**src/rtl/alu_seq_pkg.sv**
```systemverilog
// Shared definitions for the micro-program sequencer: opcodes, micro-op
// field layout, FSM state encoding and the program-memory reset word.
package alu_seq_pkg;

   localparam logic [3:0]  OP_BZ      = 4'b1110;
   localparam logic [3:0]  OP_HALT    = 4'b1111;
   localparam logic [15:0] PROG_RESET = 16'hF000;

   // Bit positions of the micro-op fields inside a 16-bit program word.
   localparam int SEL_MSB = 15;
   localparam int SEL_LSB = 12;
   localparam int RD_MSB  = 11;
   localparam int RD_LSB  = 8;
   localparam int RS1_MSB = 7;
   localparam int RS1_LSB = 4;
   localparam int RS2_MSB = 3;
   localparam int RS2_LSB = 0;

   typedef struct packed {
      logic [SEL_MSB-SEL_LSB:0] sel;
      logic [RD_MSB-RD_LSB:0]   rd;
      logic [RS1_MSB-RS1_LSB:0] rs1;
      logic [RS2_MSB-RS2_LSB:0] rs2;
   } uop_t;

   typedef enum logic [1:0] {
      S_IDLE  = 2'd0,
      S_FETCH = 2'd1,
      S_EXEC  = 2'd2,
      S_DONE  = 2'd3
   } seq_state_t;

   // Every select below the branch opcode is a plain ALU operation.
   function automatic logic is_alu_op(input logic [3:0] sel);
      return (sel < OP_BZ);
   endfunction

endpackage

```
**src/rtl/alu_seq_if.sv**
```systemverilog
// Bus between the sequencer and the register bank / ALU datapath.
// The sequencer drives the ALU select, register addresses and write
// enable; the datapath returns the zero flag of the current ALU result.
interface alu_seq_if;
   logic [3:0] alu_sel;
   logic [3:0] rd_addr;
   logic [3:0] rs1_addr;
   logic [3:0] rs2_addr;
   logic       reg_we;
   logic       alu_zero;

   modport master (
      output alu_sel, rd_addr, rs1_addr, rs2_addr, reg_we,
      input  alu_zero
   );

   modport slave (
      input  alu_sel, rd_addr, rs1_addr, rs2_addr, reg_we,
      output alu_zero
   );
endinterface

```
**src/rtl/seq_prog_mem.sv**
```systemverilog
// 16 x 16 program store. One write port, one registered read port whose
// output register is the sequencer's instruction register.
module seq_prog_mem
   import alu_seq_pkg::*;
(
   input  logic        clk,
   input  logic        rst,
   input  logic        we,
   input  logic [3:0]  waddr,
   input  logic [15:0] wdata,
   input  logic        re,
   input  logic [3:0]  raddr,
   output logic [15:0] rdata
);

   logic [15:0] mem [16];

   // Write port plus registered read; reset fills the store with HALT.
   always_ff @(posedge clk or negedge rst) begin
      if (!rst) begin
         for (int i = 0; i < 16; i++) begin
            mem[i] <= PROG_RESET;
         end
         rdata <= PROG_RESET;
      end else begin
         if (we) begin
            mem[waddr] <= wdata;
         end
         if (re) begin
            rdata <= mem[raddr];
         end
      end
   end

endmodule

```
**src/rtl/alu_sequencer.sv**
```systemverilog
// Micro-program sequencer driving the register bank and 32-bit ALU.
//
// Handshake: start is a level sampled only in IDLE; when accepted the run
// begins and busy is high from FETCH through EXEC. Completion is a one-cycle
// done pulse, with err telling whether the run hit the step limit. start and
// prog_we are ignored while busy or done is high.
module alu_sequencer
   import alu_seq_pkg::*;
#(
   parameter int unsigned MAX_STEPS = 255
) (
   input  logic         clk,
   input  logic         rst,
   input  logic         start,
   input  logic [3:0]   start_pc,
   input  logic         prog_we,
   input  logic [3:0]   prog_addr,
   input  logic [15:0]  prog_data,
   alu_seq_if.master    alu,
   output logic         busy,
   output logic         done,
   output logic         err,
   output logic [3:0]   pc,
   output seq_state_t   dbg_state
);

   localparam logic [7:0] STEP_LIMIT = 8'(MAX_STEPS);

   seq_state_t  state;
   logic [15:0] ir_word;
   uop_t        ir;
   logic [7:0]  step_cnt;
   logic [7:0]  step_nxt;
   logic        z_flag;
   logic        err_q;
   logic [3:0]  pc_q;
   logic [3:0]  hold_sel;
   logic [3:0]  hold_rd;
   logic [3:0]  hold_rs1;
   logic [3:0]  hold_rs2;
   logic        exec_alu;

   assign ir       = uop_t'(ir_word);
   assign step_nxt = step_cnt + 8'd1;
   assign exec_alu = (state == S_EXEC) && is_alu_op(ir.sel);

   seq_prog_mem u_mem (
      .clk   (clk),
      .rst   (rst),
      .we    ((state == S_IDLE) && prog_we),
      .waddr (prog_addr),
      .wdata (prog_data),
      .re    (state == S_FETCH),
      .raddr (pc_q),
      .rdata (ir_word)
   );

   // Sequencer FSM with pc, step counter, zero flag, error and held fields.
   always_ff @(posedge clk or negedge rst) begin
      if (!rst) begin
         state    <= S_IDLE;
         pc_q     <= 4'd0;
         step_cnt <= 8'd0;
         z_flag   <= 1'b0;
         err_q    <= 1'b0;
         hold_sel <= 4'd0;
         hold_rd  <= 4'd0;
         hold_rs1 <= 4'd0;
         hold_rs2 <= 4'd0;
      end else begin
         case (state)
            S_IDLE: begin
               if (start) begin
                  pc_q     <= start_pc;
                  step_cnt <= 8'd0;
                  err_q    <= 1'b0;
                  state    <= S_FETCH;
               end
            end
            S_FETCH: begin
               state <= S_EXEC;
            end
            S_EXEC: begin
               step_cnt <= step_nxt;
               if (ir.sel == OP_HALT) begin
                  state <= S_DONE;
               end else begin
                  if (is_alu_op(ir.sel)) begin
                     z_flag   <= alu.alu_zero;
                     pc_q     <= pc_q + 4'd1;
                     hold_sel <= ir.sel;
                     hold_rd  <= ir.rd;
                     hold_rs1 <= ir.rs1;
                     hold_rs2 <= ir.rs2;
                  end else begin
                     pc_q <= z_flag ? ir.rd : (pc_q + 4'd1);
                  end
                  if (step_nxt == STEP_LIMIT) begin
                     err_q <= 1'b1;
                     state <= S_DONE;
                  end else begin
                     state <= S_FETCH;
                  end
               end
            end
            S_DONE: begin
               state <= S_IDLE;
            end
            default: begin
               state <= S_IDLE;
            end
         endcase
      end
   end

   // Outputs decode from registers only; fields show the live op during an
   // ALU EXEC and otherwise hold the last ALU op's values.
   always_comb begin
      alu.alu_sel  = exec_alu ? ir.sel : hold_sel;
      alu.rd_addr  = exec_alu ? ir.rd  : hold_rd;
      alu.rs1_addr = exec_alu ? ir.rs1 : hold_rs1;
      alu.rs2_addr = exec_alu ? ir.rs2 : hold_rs2;
      alu.reg_we   = exec_alu;
      busy         = (state == S_FETCH) || (state == S_EXEC);
      done         = (state == S_DONE);
      err          = err_q;
      pc           = pc_q;
      dbg_state    = state;
   end

endmodule

```
**src/flat_wrapper.sv**
```systemverilog
// flat-port wrapper written by rule: the top's interface ports become plain ports
module alu_sequencer_flat import alu_seq_pkg::*;
#(
   parameter int unsigned MAX_STEPS = 255
)
  (clk, rst, start, start_pc, prog_we, prog_addr, prog_data, busy, done, err, pc, dbg_state, alu_alu_sel, alu_rd_addr, alu_rs1_addr, alu_rs2_addr, alu_reg_we, alu_alu_zero);
  alu_seq_if alu_i ();
  input  logic clk;
  input  logic rst;
  input  logic start;
  input  logic [3:0] start_pc;
  input  logic prog_we;
  input  logic [3:0] prog_addr;
  input  logic [15:0] prog_data;
  output logic busy;
  output logic done;
  output logic err;
  output logic [3:0] pc;
  output seq_state_t dbg_state;
  output wire logic [$bits(alu_i.alu_sel)-1:0] alu_alu_sel;
  output wire logic [$bits(alu_i.rd_addr)-1:0] alu_rd_addr;
  output wire logic [$bits(alu_i.rs1_addr)-1:0] alu_rs1_addr;
  output wire logic [$bits(alu_i.rs2_addr)-1:0] alu_rs2_addr;
  output wire logic [$bits(alu_i.reg_we)-1:0] alu_reg_we;
  input wire logic [$bits(alu_i.alu_zero)-1:0] alu_alu_zero;
  assign alu_alu_sel = alu_i.alu_sel;
  assign alu_rd_addr = alu_i.rd_addr;
  assign alu_rs1_addr = alu_i.rs1_addr;
  assign alu_rs2_addr = alu_i.rs2_addr;
  assign alu_reg_we = alu_i.reg_we;
  assign alu_i.alu_zero = alu_alu_zero;
  alu_sequencer #(.MAX_STEPS(MAX_STEPS)) u_core (.clk(clk), .rst(rst), .start(start), .start_pc(start_pc), .prog_we(prog_we), .prog_addr(prog_addr), .prog_data(prog_data), .alu(alu_i), .busy(busy), .done(done), .err(err), .pc(pc), .dbg_state(dbg_state));
endmodule
```
**config.mk**
```make
export PLATFORM = asap7
export DESIGN_NAME = alu_sequencer_flat
export DESIGN_NICKNAME = d
export VERILOG_FILES = /design/src/rtl/alu_seq_pkg.sv /design/src/rtl/alu_seq_if.sv /design/src/rtl/seq_prog_mem.sv /design/src/rtl/alu_sequencer.sv /design/src/flat_wrapper.sv
export SDC_FILE = /design/constraint.sdc
export NUM_CORES = 1
export LEC_CHECK = 0
export BUFFER_PORTS_ARGS = -buffer_cell BUFx2_ASAP7_75t_R
export CORE_ASPECT_RATIO = 0.8
export CORE_UTILIZATION = 50
export CORNER = BC
export CTS_BUF_LIST = BUFx8_ASAP7_75t_R BUFx16f_ASAP7_75t_R
export DETAILED_ROUTE_END_ITERATION = 10
export PLACE_DENSITY = 0.69
export SYNTH_ARGS = -nofsm -noshare
export SYNTH_HDL_FRONTEND = slang
export SYNTH_SLANG_ARGS = --single-unit
```
**constraint.sdc**
```tcl
# times in ps, capacitances in fF
create_clock -name clk -period 231 [get_ports clk]
set_input_delay 46.2 -clock clk [delete_from_list [all_inputs] [get_ports clk]]
set_output_delay 46.2 -clock clk [all_outputs]
set_load 10 [all_outputs]
```
==> impl_metrics.ini, run 1 <==
[run_status]
run_status = finished with violations
failed_checks = setup timing

[placement]
post_dp_cell_area_um2 = 247
gp_congestion = 0.589
post-dp-hpwl_mm = 3.40
placement.io_buffers = 54
dp.cells = 1910

[floorplanning]
die_area_um2 = 542
floorplan.initialDensity = 0.504
floorplan.core_area_um2 = 449
row_count = 70
io-pin-count = 55
dieWidth_um = 25.8
chipHeight_um = 21.0

[sta]
final-max-slew-violation-count = 0
final-hold-violation-count = 0
tightestPinTransition_ps = 281
clock.fmax_ghz = 3.57
max-slew-margin-rel = 0.122
worst_slack_ps = -49.0
setup-violations-final = 19
skew_ps = 6.02
period_needed_ps = 280
post-route-period-util = 1.21
rsz0062_at_grt = yes

[final_layout]
proportion_of_layout_cells_with_a_drive_suffix_above_1 = 0.305
count_of_antenna_diodes_in_the_layout = 0
n_fill_cell = 2220
instances_no_fill = 1966
final_design_area_no_fill_um2 = 259
area_growth_syn_to_layout_pct = 14.3
design.final.nets = 1847

[global_routing]
grt_first_pass_wirelength_mm = 7.87
grt_overflow_total = 0
grt_max_degree = 97
first_global_vias = 13500
globalRouteTotalUtil = 0.114

[route]
wl_per_cell_um = 2.61
ant_nets = 0
via_count = 15400
detail_route.drc_violations = 0
avgViaCountPerCell = 7.82
detail_route.wirelength_mm = 5.13
drt-initial-drc-count = 527
detail_route.first_pass.iterations = 4

[clocking]
clkSinkCount = 304
cts_htree_levels = 1
tritoncts = done
ctsRootBufferMaster = BUFx8_ASAP7_75t_R
clock_tree.buffer_depth = 3
cts-buffers-inserted = 17
clkSlewWorstSetupHoldPaths_ps = 14
worstSkewPairLatency_ps = 67

[power]
irDropWorstVdd_mv = 12.6
fin_total_pwr_mw = 10.8
p_leak_nw = 140
power_density_mw_per_mm2 = 41900

[worst_hold_path]
worst_hold_path_type = input pin to flop

[critical_path]
cp_max_fo = 6
timing.critical_path.required_ps = 185
timing_worst_setup_path_type = flop to primary output
worst_setup_path_end_kind = primary output
crit_arrival_ps = 234
crit_path_start_kind = flop

[synth]
yosys.area_share.adder = 0
synthesis.instances = 1453
synth_comb_area_leader = compound AO/OA/AOI/OAI gates
synth.yosys.seq_area_share = 0.509
synth_simple_gate_area_share = 0.211
post_synth_num_cell_types = 35
yosys.area_share.xor_xnor = 0.00213
syn-mean-instance-area_um2 = 0.156
synth_compound_area_frac = 0.227
ys.warnings.count = 1
syn-cell-area_um2 = 226
synth-seq-cells = 304

[run]
cap_violations = 0
[worst max-delay path: stages, from the launching register on]
cell	delay, ps
DFFASRHQNx1_ASAP7_75t_R	59
INVx8_ASAP7_75t_R	7
AND2x4_ASAP7_75t_R	16
NAND2x2_ASAP7_75t_R	19
INVx4_ASAP7_75t_R	14
AND2x4_ASAP7_75t_R	17
AOI21x1_ASAP7_75t_R	12
BUFx6f_ASAP7_75t_R	19
[area by class of cell]
cell class                 count  area (um^2)  area share
multi-input combinational   1011          101       0.389
sequential                   304          115       0.445
tie                          304         13.3      0.0514
inverter                      19         1.17     0.00451
timing repair buffer         160         18.0      0.0696
clock buffer                  19         5.37      0.0207
timing repair inverter         1       0.0875    0.000338
tap                          140         4.08      0.0158
clock inverter                 8        0.846     0.00327
[where the power goes]
| group | internal, mW | switching [mW] |
|---|---|---|
| logic | 2.68 | 2.48 |
| clock network | 0.671 | 0.707 |
| registers | 3.49 | 0.805 |
[final timing paths]
kind | end | slack (ps) | depth (start not counted) | startpoint
min in group asynchronous | u_core.u_mem.mem[126] | 13 | 3 | rst
max in group asynchronous | u_core.u_mem.mem[194] | 111 | 4 | rst
hold reg to reg | u_core.hold_sel[0] | 39 | 1 | u_core.hold_sel[0]
setup / recovery | alu_rd_addr[2] | -49 | 7 | u_core.dbg_state[1]
setup reg to reg | u_core.u_mem.mem[186] | 3 | 7 | u_core.dbg_state[1]
hold / removal | u_core.z_flag | 6 | 3 | alu_alu_zero
[per-stage QoR]
| stage | hold WS (ps) | utilization | setup TNS, ps | setup WS, ps |
|---|---|---|---|---|
| 3_5_place_dp | 37.6 | 0.550 | 0 | 11.9 |
| 3_3_place_gp | 37.5 | 0.550 | 0 | 13.7 |
| 5_1_grt | 3.48 | 0.576 | -928 | -55.0 |
| 4_1_cts | 1.10 | 0.572 | -796 | -48.5 |
| 6_report | 5.52 | 0.576 | -798 | -49.0 |
| 2_1_floorplan | 20.4 | - | -58.6 | -8.42 |
[routing by layer]
| layer | global-route usage | share of wire | vias to the layer above | routed length (um) |
|---|---|---|---|---|
| M7 | 0 | 0 | - | 0 |
| M6 | 0 | 0 | 0 | 0 |
| M5 | 0.0124 | 0.017 | 0 | 88 |
| M4 | 0.0253 | 0.13 | 83 | 666 |
| M3 | 0.221 | 0.47 | 1118 | 2400 |
| M2 | 0.300 | 0.38 | 8829 | 1970 |
| M1 | - | - | 5347 | - |
[layout by cell type, fill, tap and decap left out, drive strengths merged]
| cell | instances |
|---|---|
| DFFASRHQN | 304 |
| TIEHI | 304 |
| BUF | 179 |
| NAND2 | 174 |
| OA21 | 149 |
| NOR2 | 146 |
| AND2 | 143 |
| AO21 | 141 |
| AOI21 | 127 |
| OA222 | 32 |
| INV | 27 |
| OR3 | 25 |
| AND4 | 17 |
| OA211 | 16 |
| AND3 | 12 |
| OR2 | 5 |
| OR4 | 5 |
| OAI21 | 5 |
| AO221 | 4 |
| AND5 | 3 |
| AOI22 | 2 |
| OR5 | 2 |
| XNOR2 | 2 |
| XOR2 | 1 |
| CKINVDC | 1 |
[repair_timing]
item	in CTS	in global routing
setup buffers	9	9
setup endpoints to repair	20	89
hold buffers	8	0
gates resized for setup	76	13
pin swaps	0	3
gates cloned	3	0
endpoints found under the hold margin	32	0
[sequential cells by signal, summed over array words and instances (netlist names), 4 cells and up]
name,cells
u_core.u_mem.mem,256
u_core.u_mem.rdata,16
u_core.step_cnt,8
u_core.hold_rd,4
u_core.hold_rs1,4
u_core.hold_rs2,4
u_core.hold_sel,4
u_core.pc,4
[cells in the mapped netlist]
| library cell | n | area share |
|---|---|---|
| NAND2x1_ASAP7_75t_R | 173 | 0.067 |
| AOI22x1_ASAP7_75t_R | 2 | 0.0013 |
| XOR2x2_ASAP7_75t_R | 1 | 0.00071 |
| BUFx4f_ASAP7_75t_R | 4 | 0.0021 |
| OAI21x1_ASAP7_75t_R | 5 | 0.0026 |
| DFFASRHQNx1_ASAP7_75t_R | 304 | 0.51 |
| AND3x4_ASAP7_75t_R | 4 | 0.0036 |
| NOR2x1_ASAP7_75t_R | 146 | 0.056 |
| AND3x2_ASAP7_75t_R | 1 | 0.00045 |
| BUFx2_ASAP7_75t_R | 64 | 0.021 |
| INVx3_ASAP7_75t_R | 3 | 0.00097 |
| OR5x1_ASAP7_75t_R | 2 | 0.0010 |
| INVx2_ASAP7_75t_R | 2 | 0.00052 |
| AND3x1_ASAP7_75t_R | 7 | 0.0027 |
| OR2x2_ASAP7_75t_R | 5 | 0.0019 |
| AO21x1_ASAP7_75t_R | 141 | 0.054 |
| OR4x1_ASAP7_75t_R | 5 | 0.0023 |
| AND5x1_ASAP7_75t_R | 3 | 0.0015 |
| OR3x1_ASAP7_75t_R | 18 | 0.0070 |
| OA21x2_ASAP7_75t_R | 149 | 0.067 |
| OA222x2_ASAP7_75t_R | 32 | 0.025 |
| OR3x2_ASAP7_75t_R | 7 | 0.0032 |
| AO221x1_ASAP7_75t_R | 4 | 0.0026 |
| TIEHIx1_ASAP7_75t_R | 1 | 0.00019 |
| AND4x1_ASAP7_75t_R | 17 | 0.0077 |
| AOI21x1_ASAP7_75t_R | 127 | 0.065 |
| XNOR2x2_ASAP7_75t_R | 2 | 0.0014 |
| INVx1_ASAP7_75t_R | 13 | 0.0025 |
| NAND2x2_ASAP7_75t_R | 1 | 0.00064 |
| OA211x2_ASAP7_75t_R | 16 | 0.0082 |
| AND2x4_ASAP7_75t_R | 2 | 0.0013 |
| AND2x2_ASAP7_75t_R | 141 | 0.054 |
| BUFx6f_ASAP7_75t_R | 17 | 0.011 |
| INVx6_ASAP7_75t_R | 1 | 0.00052 |
| BUFx3_ASAP7_75t_R | 33 | 0.013 |
[cells by family after synthesis]
logic type,count (synthesis)
flops,304
buf+inv,137
compound gates,476
simple gates,532
xor+xnor,3
other cells,1
No activity file was read; power rests on OpenSTA's default activity.
==> run 2: changes to the inputs <==
--- a/config.mk
+++ b/config.mk
@@ -9,7 +9,7 @@
 export CORE_ASPECT_RATIO = 0.8
 export CORE_UTILIZATION = 50
 export CORNER = BC
-export CTS_BUF_LIST = BUFx8_ASAP7_75t_R BUFx16f_ASAP7_75t_R
+export CTS_BUF_LIST = BUFx8_ASAP7_75t_R
 export DETAILED_ROUTE_END_ITERATION = 10
 export PLACE_DENSITY = 0.69
 export SYNTH_ARGS = -nofsm -noshare
==> impl_metrics.ini, run 2 (synthesis results as in run 1) <==
[critical_path]
worst_path_max_delay_cell = DFFASRHQNx1_ASAP7_75t_R
timing.critical_path.depth = 7
timing.critical_path.required_ps = 185
path_delay_family = flip-flops
worst-path-buf-inv = 3
timing_worst_setup_path_type = flop to primary output
cp_max_fo = 8
worst_setup_path_end_kind = primary output
critPathMaxStageDelay_ps = 58
cp_cell_sequence = INVx8, AND2x4, NAND2x2, INVx5, AND2x2, AOI21x1, BUFx6f
crit_path_start_kind = flop
crit_arrival_ps = 228
timing.reg2reg.worst_path_depth = 7
timing.reg2reg.setup_slack_ps = 1

[global_routing]
globalRouteTotalUtil = 0.115
grt_first_pass_wirelength_mm = 7.93
first_global_vias = 13700
grt_max_degree = 97
grt_overflow_total = 0

[worst_hold_path]
worst_hold_path_type = input pin to flop
hold-path-cell-count = 3

[sta]
tightestPinTransition_ps = 140
max-slew-margin-rel = 0.561
setup-violations-final = 19
setup_tns_ps = -693
rsz0062_at_grt = yes
period_needed_ps = 275
final-hold-violation-count = 0
skew_ps = 4.76
worst_slack_ps = -43.6
post-route-period-util = 1.19
clock.fmax_ghz = 3.64
final-max-slew-violation-count = 0

[floorplanning]
floorplan.core_area_um2 = 449
floorplan.initialDensity = 0.504
chipHeight_um = 21.0
io-pin-count = 55
row_count = 70
dieWidth_um = 25.8
die_area_um2 = 542

[final_layout]
mostFrequentLayoutCells = DFFASRHQNx1_ASAP7_75t_R (304), TIEHIx1_ASAP7_75t_R (304), NAND2x1_ASAP7_75t_R (173), OA21x2_ASAP7_75t_R (149), NOR2x1_ASAP7_75t_R (145)
count_of_antenna_diodes_in_the_layout = 0
proportion_of_layout_cells_with_a_drive_suffix_above_1 = 0.309
largest_register_ff_count = 256
layout_top_registers = u_core.u_mem.mem x256, u_core.u_mem.rdata x16, u_core.step_cnt x8
design.final.nets = 1862
instances_no_fill = 1992
area_growth_syn_to_layout_pct = 14.8
max_flop_register = u_core.u_mem.mem

[run]
cap_violations = 0

[route]
ant_nets = 0
wl_per_cell_um = 2.60
drt-initial-drc-count = 501
detail_route.drc_violations = 0
avgViaCountPerCell = 7.84
detail_route.wirelength_mm = 5.18
via_count = 15600
detail_route.first_pass.iterations = 4

[run_status]
run_status = finished with violations
failed_checks = setup timing

[power]
p_leak_nw = 140
power_density_mw_per_mm2 = 42100
irDropWorstVdd_mv = 11.5
fin_total_pwr_mw = 10.9

[clocking]
worstSkewPairLatency_ps = 63
tritoncts = done
cts-buffers-inserted = 35
clock_tree.buffer_depth = 3
cts_htree_levels = 2
clkSlewWorstSetupHoldPaths_ps = 12
ctsRootBufferMaster = BUFx8_ASAP7_75t_R
clkSinkCount = 304

[placement]
dp.cells = 1910
gp_congestion = 0.589
post-dp-hpwl_mm = 3.40
placement.io_buffers = 54
[run 2: changes by cell type in the layout (fill, tap and decap cells not counted), sizes merged]
| cell | previous run | this run |
|---|---|---|
| BUF | 179 | 197 |
| CKINVDC | 1 | 0 |
| INV | 27 | 36 |
[run 2: cell type report]
cell class                 instances  area (um^2)
fill                            2258          189
sequential                       304          115
multi-input combinational       1011          101
timing repair buffer             157         17.6
tie                              304         13.3
clock buffer                      40         7.00
tap                              140         4.08
inverter                          19         1.17
clock inverter                    16        0.802
timing repair inverter             1       0.0875
[run 2: stage by stage]
stage          instance area (um^2)  hold WS (ps)  worst slack [ps]  utilization
6_report                        260          9.16             -43.6        0.579
5_1_grt                         260          7.21             -49.8        0.579
4_1_cts                         258          6.07             -43.7        0.575
3_5_place_dp                    247          37.6              11.9        0.550
3_3_place_gp                    247          37.5              13.7        0.550
2_1_floorplan                   240          20.4             -8.42            -
[run 2: repair_timing]
item,in CTS,in global routing
setup endpoints to repair,20,71
hold endpoints to repair,32,0
gates cloned,2,0
pin swaps,0,2
setup buffers,8,9
gates resized for setup,75,13
hold buffers,8,0
[run 2: power by group]
part           leakage (nW)  internal (mW)  total (mW)  switching, mW
clock                  6.46          0.799        1.50          0.704
sequential             37.5           3.50        4.30          0.805
combinational          96.1           2.66        5.14           2.47
[run 2: path summary, 6_finish.rpt]
path | startpoint | to
max reg2reg | u_core.dbg_state[0] | u_core.u_mem.mem[227]
min reg2reg | u_core.hold_rs1[1] | u_core.hold_rs1[1]
min in group asynchronous | rst | u_core.u_mem.mem[105]
max in group asynchronous | rst | u_core.u_mem.mem[63]
max | u_core.dbg_state[1] | alu_rs1_addr[3]
min | alu_alu_zero | u_core.z_flag
[run 2: per-layer routing]
layer | GRT usage | up-vias | wire (um) | share of wire
M7 | 0 | - | 0 | 0
M6 | 0 | 0 | 0 | 0
M5 | 0.0183 | 0 | 110 | 0.021
M4 | 0.0291 | 106 | 670 | 0.13
M3 | 0.220 | 1181 | 2410 | 0.47
M2 | 0.301 | 8934 | 1990 | 0.38
M1 | - | 5388 | - | -
[run 2: worst min-delay path: cells and delay by family]
| family | cells | cell delay (ps) |
|---|---|---|
| buffers and inverters | 2 | 23 |
| AOI/OAI and AO/OA | 1 | 14 |
